--- config.mk ---
export PLATFORM = ihp-sg13g2
export DESIGN_NAME = multicycle_controller
export DESIGN_NICKNAME = d
export VERILOG_FILES = /design/src/rtl/ctrl_pkg.sv /design/src/rtl/alu_decoder.sv /design/src/rtl/multicycle_controller.sv
export SDC_FILE = /design/constraint.sdc
export NUM_CORES = 1
export LEC_CHECK = 0
export BUFFER_PORTS_ARGS = -buffer_cell sg13g2_buf_2
export CORE_AREA = 20 20 83 86
export DETAILED_ROUTE_END_ITERATION = 7
export DIE_AREA = 0 0 103 106
export PLACE_DENSITY = 0.47
export RECOVER_POWER = 25
export SYNTH_ARGS = -nofsm -noshare
export SYNTH_HDL_FRONTEND = slang
export SYNTH_SLANG_ARGS = --single-unit
--- constraint.sdc ---
create_clock -name clk -period 1.34 [get_ports clk]
set_clock_uncertainty 0.2 [all_clocks]
set_input_delay 0.134 -clock clk [delete_from_list [all_inputs] [get_ports clk]]
set_output_delay 0.134 -clock clk [all_outputs]
set_load 0.05 [all_outputs]
--- src/rtl/ctrl_pkg.sv ---
// Shared definitions for the multicycle RV32I control unit: state encodings,
// opcodes, ALUOp codes and the ALUControl encoding driven to the ALU.
package ctrl_pkg;

    localparam int unsigned CTRL_STATE_W = 4;

    typedef enum logic [CTRL_STATE_W-1:0] {
        FETCH,
        DECODE,
        MEMADR,
        MEMREAD,
        MEMWB,
        MEMWRITE,
        EXECUTER,
        EXECUTEI,
        ALUWB,
        BEQ,
        JAL
    } state_e;

    localparam logic [6:0] OP_LW  = 7'b0000011;
    localparam logic [6:0] OP_SW  = 7'b0100011;
    localparam logic [6:0] OP_R   = 7'b0110011;
    localparam logic [6:0] OP_I   = 7'b0010011;
    localparam logic [6:0] OP_JAL = 7'b1101111;
    localparam logic [6:0] OP_BEQ = 7'b1100011;

    localparam logic [1:0] ALUOP_ADD   = 2'b00;
    localparam logic [1:0] ALUOP_SUB   = 2'b01;
    localparam logic [1:0] ALUOP_FUNCT = 2'b10;

    localparam logic [2:0] ALU_ADD = 3'b000;
    localparam logic [2:0] ALU_SUB = 3'b001;
    localparam logic [2:0] ALU_AND = 3'b010;
    localparam logic [2:0] ALU_OR  = 3'b011;
    localparam logic [2:0] ALU_SLT = 3'b101;

endpackage

--- src/rtl/alu_decoder.sv ---
// ALU decoder: maps ALUOp/funct3/op[5]/funct7b5 to the 3-bit ALUControl.
// Ports: alu_op, funct3, op5, funct7b5 in; alu_control_c, bad_funct_c out
// (bad_funct_c flags an unsupported funct3 while ALUOp selects funct decode).
module alu_decoder
    import ctrl_pkg::*;
(
    input  logic [1:0] alu_op,
    input  logic [2:0] funct3,
    input  logic       op5,
    input  logic       funct7b5,
    output logic [2:0] alu_control_c,
    output logic       bad_funct_c
);

    always_comb begin
        alu_control_c = ALU_ADD;
        bad_funct_c   = 1'b0;
        case (alu_op)
            ALUOP_ADD: alu_control_c = ALU_ADD;
            ALUOP_SUB: alu_control_c = ALU_SUB;
            ALUOP_FUNCT: begin
                case (funct3)
                    // Only R-type (op[5]=1) uses funct7b5 to pick sub.
                    3'b000:  alu_control_c = (op5 & funct7b5) ? ALU_SUB : ALU_ADD;
                    3'b010:  alu_control_c = ALU_SLT;
                    3'b110:  alu_control_c = ALU_OR;
                    3'b111:  alu_control_c = ALU_AND;
                    default: bad_funct_c   = 1'b1;
                endcase
            end
            default: alu_control_c = ALU_ADD;
        endcase
    end

endmodule

--- src/rtl/multicycle_controller.sv ---
// Moore FSM control unit for the multicycle RV32I core.
// Inputs: clk, reset (async, active-high), op, funct3, funct7b5, zero.
// Outputs: PCWrite, AdrSrc, MemWrite, IRWrite, RegWrite, ResultSrc, ALUSrcA,
// ALUSrcB, ImmSrc, ALUControl, illegal (one-cycle pulse).
// Optional: CTRL_BNE_EN makes the branch state also handle bne (funct3=001).
module multicycle_controller
    import ctrl_pkg::*;
#(
    parameter int unsigned STATE_W = CTRL_STATE_W
) (
    input  logic       clk,
    input  logic       reset,
    input  logic [6:0] op,
    input  logic [2:0] funct3,
    input  logic       funct7b5,
    input  logic       zero,
    output logic       PCWrite,
    output logic       AdrSrc,
    output logic       MemWrite,
    output logic       IRWrite,
    output logic       RegWrite,
    output logic [1:0] ResultSrc,
    output logic [1:0] ALUSrcA,
    output logic [1:0] ALUSrcB,
    output logic [1:0] ImmSrc,
    output logic [2:0] ALUControl,
    output logic       illegal
);

    logic [STATE_W-1:0] state_q;
    state_e             state_cur;
    state_e             state_d;

    logic       pc_update_c;
    logic       branch_c;
    logic       mem_write_c;
    logic       ir_write_c;
    logic       reg_write_c;
    logic       exec_c;
    logic       decode_bad_c;
    logic [1:0] alu_op_c;
    logic       bad_funct_c;
    logic       take_branch_c;
    logic       branch_bad_c;

    assign state_cur = state_e'(state_q);

    // State register; reset lands in FETCH immediately.
    always_ff @(posedge clk or posedge reset) begin
        if (reset) begin
            state_q <= STATE_W'(FETCH);
        end else begin
            state_q <= STATE_W'(state_d);
        end
    end

    // Next state and Moore outputs.
    always_comb begin
        state_d      = FETCH;
        pc_update_c  = 1'b0;
        branch_c     = 1'b0;
        mem_write_c  = 1'b0;
        ir_write_c   = 1'b0;
        reg_write_c  = 1'b0;
        exec_c       = 1'b0;
        decode_bad_c = 1'b0;
        alu_op_c     = ALUOP_ADD;
        AdrSrc       = 1'b0;
        ResultSrc    = 2'b00;
        ALUSrcA      = 2'b00;
        ALUSrcB      = 2'b00;
        case (state_cur)
            FETCH: begin
                state_d     = DECODE;
                ir_write_c  = 1'b1;
                pc_update_c = 1'b1;
                ALUSrcB     = 2'b10;
                ResultSrc   = 2'b10;
            end
            DECODE: begin
                ALUSrcA = 2'b01;
                ALUSrcB = 2'b01;
                case (op)
                    OP_LW, OP_SW: state_d = MEMADR;
                    OP_R:         state_d = EXECUTER;
                    OP_I:         state_d = EXECUTEI;
                    OP_JAL:       state_d = JAL;
                    OP_BEQ:       state_d = BEQ;
                    default:      decode_bad_c = 1'b1;
                endcase
            end
            MEMADR: begin
                state_d = (op == OP_LW) ? MEMREAD : MEMWRITE;
                ALUSrcA = 2'b10;
                ALUSrcB = 2'b01;
            end
            MEMREAD: begin
                state_d = MEMWB;
                AdrSrc  = 1'b1;
            end
            MEMWB: begin
                ResultSrc   = 2'b01;
                reg_write_c = 1'b1;
            end
            MEMWRITE: begin
                AdrSrc      = 1'b1;
                mem_write_c = 1'b1;
            end
            EXECUTER: begin
                state_d  = ALUWB;
                exec_c   = 1'b1;
                ALUSrcA  = 2'b10;
                alu_op_c = ALUOP_FUNCT;
            end
            EXECUTEI: begin
                state_d  = ALUWB;
                exec_c   = 1'b1;
                ALUSrcA  = 2'b10;
                ALUSrcB  = 2'b01;
                alu_op_c = ALUOP_FUNCT;
            end
            ALUWB: begin
                reg_write_c = 1'b1;
            end
            BEQ: begin
                branch_c = 1'b1;
                ALUSrcA  = 2'b10;
                alu_op_c = ALUOP_SUB;
            end
            JAL: begin
                state_d     = ALUWB;
                pc_update_c = 1'b1;
                ALUSrcA     = 2'b01;
                ALUSrcB     = 2'b10;
            end
            default: state_d = FETCH;
        endcase
    end

    // Branch condition; zero reflects rs1 - rs2 computed in the branch state.
`ifdef CTRL_BNE_EN
    assign branch_bad_c  = (funct3[2:1] != 2'b00);
    assign take_branch_c = ~branch_bad_c & (zero ^ funct3[0]);
`else
    assign branch_bad_c  = (funct3 != 3'b000);
    assign take_branch_c = ~branch_bad_c & zero;
`endif

    // Immediate format follows the opcode alone.
    always_comb begin
        ImmSrc = 2'b00;
        case (op)
            OP_SW:   ImmSrc = 2'b01;
            OP_BEQ:  ImmSrc = 2'b10;
            OP_JAL:  ImmSrc = 2'b11;
            default: ImmSrc = 2'b00;
        endcase
    end

    alu_decoder u_alu_decoder (
        .alu_op        (alu_op_c),
        .funct3        (funct3),
        .op5           (op[5]),
        .funct7b5      (funct7b5),
        .alu_control_c (ALUControl),
        .bad_funct_c   (bad_funct_c)
    );

    // Write enables and illegal are suppressed while reset is held.
    assign PCWrite  = ~reset & (pc_update_c | (branch_c & take_branch_c));
    assign MemWrite = ~reset & mem_write_c;
    assign IRWrite  = ~reset & ir_write_c;
    assign RegWrite = ~reset & reg_write_c;
    assign illegal  = ~reset & (decode_bad_c | (exec_c & bad_funct_c) |
                                (branch_c & branch_bad_c));

endmodule

==> results of run 1 <==
## Yosys cell counts, drive strengths merged
library cell	count
nor2b	6
nand4	1
a21oi	9
o21ai	5
nand2b	4
a21o	2
nand3	2
nand2	3
and3	1
nor3	13
inv	4
nor4	3
nand3b	4
xnor2	3
and2	3
a22oi	2
buf	6
dfrbpq	4
xor2	1
or2	2
nor2	5
## cell families (layout without fill, tap and decap cells)
family	after synthesis	in the layout	share of synthesized area, %
compound gates	18	18	17.3
xor+xnor	4	4	5.76
simple gates	47	47	44.1
buf+inv	10	62	13.5
flops	4	4	19.4
## area by class of cell
class / instances / area, sq um
inverters: 4 / 21.8
clock buffers: 3 / 27.2
repair buffers: 55 / 510
multi-input cells: 69 / 726
flip-flops and latches: 4 / 203
fillers: 262 / 2290
## routing by layer
layer   track usage, %  up-vias  part of all wire (%)
Metal1               -      397                     -
Metal4               0        0                     0
Metal5               0        -                     0
Metal2            9.56      336                    53
Metal3            6.25        0                    47
## what timing repair did
item	4_1_cts	5_1_grt
endpoints found under the hold margin	1	0
setup buffers	5	7
pin swaps	0	4
gates resized for setup	4	11
endpoints found under the setup margin	3	10
hold buffers	1	0
## stage by stage
stage               utilization [%]  setup slack [ps]  setup TNS [ps]
finish                         39.4              14.2               0
global route                   39.4             -57.2           -88.0
CTS                            37.1             -4.48           -8.92
detailed placement             34.4               114               0
global placement               34.4               133               0
floorplan                         -              5.55               0
## path summary, 6_finish.rpt
path / cells past startpoint / endpoint / slack (ps)
worst max-delay path: 6 / illegal / 10
worst max register to register: 5 / state_cur[0] / 300
worst min-delay path: 3 / state_cur[0] / 20
min in group asynchronous: 2 / state_cur[1] / 150
max in group asynchronous: 2 / state_cur[0] / 770
worst min register to register: 2 / state_cur[0] / 220
## power groups by stage
stage / Clock [uW] / Sequential [uW] / Combinational, uW
6_report: 71.3 / 198 / 527
5_1_grt: 79.7 / 198 / 565
4_1_cts: 72.2 / 194 / 481
3_5_place_dp: 0 / 195 / 442
3_3_place_gp: 0 / 195 / 446
2_1_floorplan: 0 / 196 / 339
## worst max-delay path: stages, from the launching register on
cell	delay (ps)
dfrbpq_2	190
nor2b_2	110
nand3b_1	140
o21ai_1	130
a22oi_1	100
nor2_2	90
buf_8	100
==> results.sh, run 1 <==
export IMPL_switchingPower_uw=360
export IMPL_dieHeight_um=106
export IMPL_ys_top_cells_by_area="dfrbpq_1 19%, nor3_1 12%, a21oi_1 8.1%, nand3b_1 5.0%, buf_8 4.7%"
export IMPL_drt_first_pass_iters=4
export IMPL_rows=16
export IMPL_first_iter_violations=34
export IMPL_fmax_mhz=754
export IMPL_die_w_um=103
export IMPL_grt_max_degree=8
export IMPL_critPathLaunch="state_cur[0]"
export IMPL_endpoint_kind="output pin"
export IMPL_drc=0
export IMPL_arrival_ps=990
export IMPL_worst_pin_slew_ps=188
export IMPL_fin_crit_sh_pct=98.9
export IMPL_grt_pass1_vias=755
export IMPL_metal3_length_um=1380
export IMPL_gp_congestion=0.531
export IMPL_status="complete, no violations"
export IMPL_netlist_instances=83
export IMPL_fin_nets=151
export IMPL_synth_top_area_share_pct=19.4
export IMPL_cp_required_ps=1010
export IMPL_vdd_drop_max_v=0.00793
export IMPL_p_per_area_nw_per_um2=535
export IMPL_wl_metal4_um=0
export IMPL_largest_reg_flops=4
export IMPL_p_int_uw=436
export IMPL_start_kind="flop"
export IMPL_hold_path_class="in2reg"
export IMPL_dp_cells=119
export IMPL_yosysSeqAreaShare_pct=19.4
export IMPL_placed_area_sq_um=1300
export IMPL_n_antenna_cell=0
export IMPL_yosysUniqueCellTypes=26
export IMPL_hold_violations=0
export IMPL_portBuffers=30
export IMPL_clkPwrFrac_pct=9.0
export IMPL_cts_sinks=4
export IMPL_swShare_pct=45.2
export IMPL_cts_root_buf="buf_2"
export IMPL_setup_viol=0
export IMPL_synth_top_area_cell="dfrbpq_1"
export IMPL_rsz0062_at_grt="yes"
export IMPL_drv_fanout=0
export IMPL_synth_seq_cells=4
export IMPL_final_common_cell="buf_2"
export IMPL_final_cell_mix="33 x buf_2, 20 x buf_1, 12 x nor3_1, 9 x a21oi_1"
export IMPL_hpwl_um=2290
export IMPL_syn_nets=97
export IMPL_wl_um=2940
export IMPL_wl_per_cell_um=21.8
export IMPL_area_delta_synth_final_pct=47.5
export IMPL_drive_above_1_share_pct=37.0
export IMPL_ios=31
export IMPL_avgSynthCellArea_sq_um=12.2
export IMPL_ant_nets=0
export IMPL_h_tree_depth=1
export IMPL_wl_metal2_um=1560
export IMPL_yosysWarnings=1
export IMPL_vias=733
export IMPL_netlist_area_sq_um=1010
export IMPL_cts_buffer_depth=2
export IMPL_cts_tree="done"
export IMPL_worst_hold_slack_ps=15.6
export IMPL_slew_headroom_pct=92.5
export IMPL_min_from="op[4]"
export IMPL_clock_latency_ps=130
export IMPL_post_route_min_period_ps=1330
export IMPL_cap_violations=0
export IMPL_grt_pass1_wl_um=4580
export IMPL_power_leakage_uw=0.149
export IMPL_cts_buffers=3
export IMPL_track_usage_pct=3.83
export IMPL_cts_clk_slew_worst_paths_ps=30
export IMPL_r2r_start="state_cur[1]"
export IMPL_core_area_sq_um=3770
export IMPL_die_area_sq_um=10900
export IMPL_pwr_share_seq_pct=24.9
export IMPL_stdcell_count=135
export IMPL_antenna_found_initial=0
export IMPL_slew_viol_final=0
export IMPL_fin_area_sq_um=1490
export IMPL_combPwrFrac_pct=66.2
export IMPL_critPathMaxFanout=4
export IMPL_nWellTaps=0
export IMPL_total_power_uw=796
export IMPL_via_per_inst=5.43
export IMPL_gr_total_overflow=0
export IMPL_initial_core_util_pct=26.7
export IMPL_path_class="reg2out"
Power figures use the tool's default switching activity.
==> run 2: changes to the inputs <==
Settings changed: PLACE_DENSITY 0.47 to 0.48, SETUP_SLACK_MARGIN set to 0.1, SYNTH_HIERARCHICAL set to 1.
Clock period 1.34 ns to 1.25 ns, I/O delays scaled along.
==> results.sh, run 2 <==
export IMPL_wl_um=3110
export IMPL_hold_path_class="in2reg"
export IMPL_path_class="reg2out"
export IMPL_pwr_share_seq_pct=20.0
export IMPL_cts_tree="done"
export IMPL_largest_reg_flops=4
export IMPL_first_iter_violations=27
export IMPL_ys_top_cells_by_area="dfrbpq_1 19%, nor2_1 7.6%, a21oi_1 6.0%, nor3_1 5.2%, nor3_2 4.6%"
export IMPL_setup_viol=5
export IMPL_fin_nets=159
export IMPL_start_kind="flop"
export IMPL_synth_top_area_share_pct=18.6
export IMPL_worst_pin_slew_ps=154
export IMPL_vias=732
export IMPL_initial_core_util_pct=28.0
export IMPL_clkPwrFrac_pct=7.1
export IMPL_area_delta_synth_final_pct=78.2
export IMPL_violations="negative setup slack"
export IMPL_vdd_drop_max_v=0.00185
export IMPL_core_area_sq_um=3770
export IMPL_yosysUniqueCellTypes=31
export IMPL_final_cell_mix="19 x buf_2, 19 x buf_8, 19 x buf_1, 9 x nor2_2, 7 x inv_1"
export IMPL_cts_buffers=3
export IMPL_drc=0
export IMPL_slew_headroom_pct=93.8
export IMPL_post_route_min_period_ps=1330
export IMPL_ys_flop_type="dfrbpq_1"
export IMPL_synth_seq_cells=4
export IMPL_track_usage_pct=3.96
export IMPL_grt_pass1_vias=770
export IMPL_yosysWarnings=4
export IMPL_dieHeight_um=106
export IMPL_cts_clk_slew_worst_paths_ps=30
export IMPL_critPathMaxFanout=2
export IMPL_cts_sinks=4
export IMPL_netlist_area_sq_um=1060
export IMPL_p_int_uw=648
export IMPL_drt_first_pass_iters=4
export IMPL_fmax_mhz=754
export IMPL_clock_latency_ps=140
export IMPL_yosysMostFrequentCell="nor2_1"
export IMPL_power_leakage_uw=0.133
export IMPL_arrival_ps=1000
export IMPL_avgSynthCellArea_sq_um=12.4
export IMPL_cap_violations=0
export IMPL_drv_fanout=0
export IMPL_netlist_instances=85
export IMPL_worst_slack_ps=-75.8
export IMPL_grt_max_degree=9
export IMPL_grt_pass1_wl_um=4630
export IMPL_wl_per_cell_um=21.8
export IMPL_die_area_sq_um=10900
export IMPL_rows=16
export IMPL_antenna_found_initial=0
export IMPL_endpoint_kind="output pin"
export IMPL_synth_common_cells="11 x nor2_1, 7 x a21oi_1, 7 x inv_1, 6 x nor3_1"
export IMPL_drive_above_1_share_pct=50.3
export IMPL_syn_nets=99
export IMPL_slew_viol_final=0
export IMPL_rsz0062_at_grt="yes"
export IMPL_p_per_area_nw_per_um2=575
export IMPL_die_w_um=103
export IMPL_ios=31
export IMPL_synth_top_area_cell="dfrbpq_1"
export IMPL_switchingPower_uw=434
export IMPL_post_route_util_pct=49.9
export IMPL_swShare_pct=40.1
export IMPL_combPwrFrac_pct=72.9
export IMPL_hold_violations=0
export IMPL_fin_crit_sh_pct=106
export IMPL_nWellTaps=0
export IMPL_cp_required_ps=930
export IMPL_status="finished, violations left"
export IMPL_cts_hold_buf=0
export IMPL_yosysSeqAreaShare_pct=18.6
export IMPL_hpwl_um=2480
export IMPL_total_power_uw=1080
export IMPL_gp_congestion=0.538
export IMPL_cts_buffer_depth=2
export IMPL_h_tree_depth=1
export IMPL_gr_total_overflow=0
export IMPL_n_antenna_cell=0
export IMPL_portBuffers=30
export IMPL_ant_nets=0
export IMPL_cts_root_buf="buf_2"
export IMPL_via_per_inst=5.12
[run 2: cell types whose count changed after synthesis, sizes merged, moves of 3 or more]
cell / change
a221oi: +3
inv: +6
nand2: +3
nor2: +8
nor2b: -5
nor3: -4
o21ai: -3
[run 2: path summary, 6_finish.rpt]
path | endpoint | from | cells past startpoint | slack [ps]
max | illegal | state_cur[1] | 6 | -80
min | state_cur[0] | op[3] | 4 | 10
max reg2reg | state_cur[3] | state_cur[1] | 7 | 170
min reg2reg | state_cur[0] | state_cur[0] | 2 | 160
max in group asynchronous | state_cur[1] | reset | 3 | 620
min in group asynchronous | state_cur[2] | reset | 3 | 210
[run 2: per-layer routing]
| layer | up-vias | wire [um] | global-route usage (%) |
|---|---|---|---|
| Metal4 | 0 | 29 | 0 |
| Metal5 | - | 0 | 0 |
| Metal2 | 311 | 1800 | 10.4 |
| Metal3 | 10 | 1280 | 6.06 |
| Metal1 | 411 | - | - |
[run 2: kinds of logic (layout without fill, tap and decap cells)]
group                  count (synthesis)  in the layout  synth area share [%]
XOR/XNOR                               4              4                  5.50
flip-flops                             4              4                  18.6
AND/OR/NAND/NOR                       49             49                  48.5
buffers and inverters                 14             72                  13.6
AO/OA/AOI/OAI                         14             14                  13.9
[run 2: critical path: stages, from the launching register on]
cell,delay [ps]
dfrbpq_1,170
nand2b_2,120
buf_1,90
buf_8,80
or4_1,220
a21oi_2,90
buf_8,100
[run 2: cell type report]
| class | count | area (sq um) |
|---|---|---|
| fillers | 242 | 1890 |
| flip-flops and latches | 4 | 201 |
| clock buffers | 3 | 27.2 |
| inverters | 10 | 67.1 |
| repair buffers | 59 | 804 |
| multi-input cells | 67 | 782 |
[run 2: power by group through the flow]
stage	combinational, uW	sequential [uW]	clock (uW)
6_report	789	216	77.1
5_1_grt	831	217	85.0
4_1_cts	675	213	77.7
3_5_place_dp	502	210	0
3_3_place_gp	501	209	0
2_1_floorplan	357	208	0
[run 2: what timing repair did]
item	in CTS	in global routing
setup endpoints to repair	16	17
setup buffers	6	5
pin swaps	10	9
resized for setup	38	14
[run 2: metrics by stage]
| step | setup WS [ps] | std cells | hold slack, ps | setup TNS [ps] | area (sq um) |
|---|---|---|---|---|---|
| after floorplan | -92.5 | 85 | 42.0 | -178 | 1100 |
| after global placement | 52.9 | 129 | 189 | 0 | 1430 |
| after detailed placement | 35.8 | 129 | 184 | 0 | 1430 |
| after CTS | -43.1 | 138 | 41.3 | -173 | 1740 |
| after global routing | -125 | 143 | 27.7 | -760 | 1880 |
| final | -75.8 | 143 | 12.2 | -195 | 1880 |
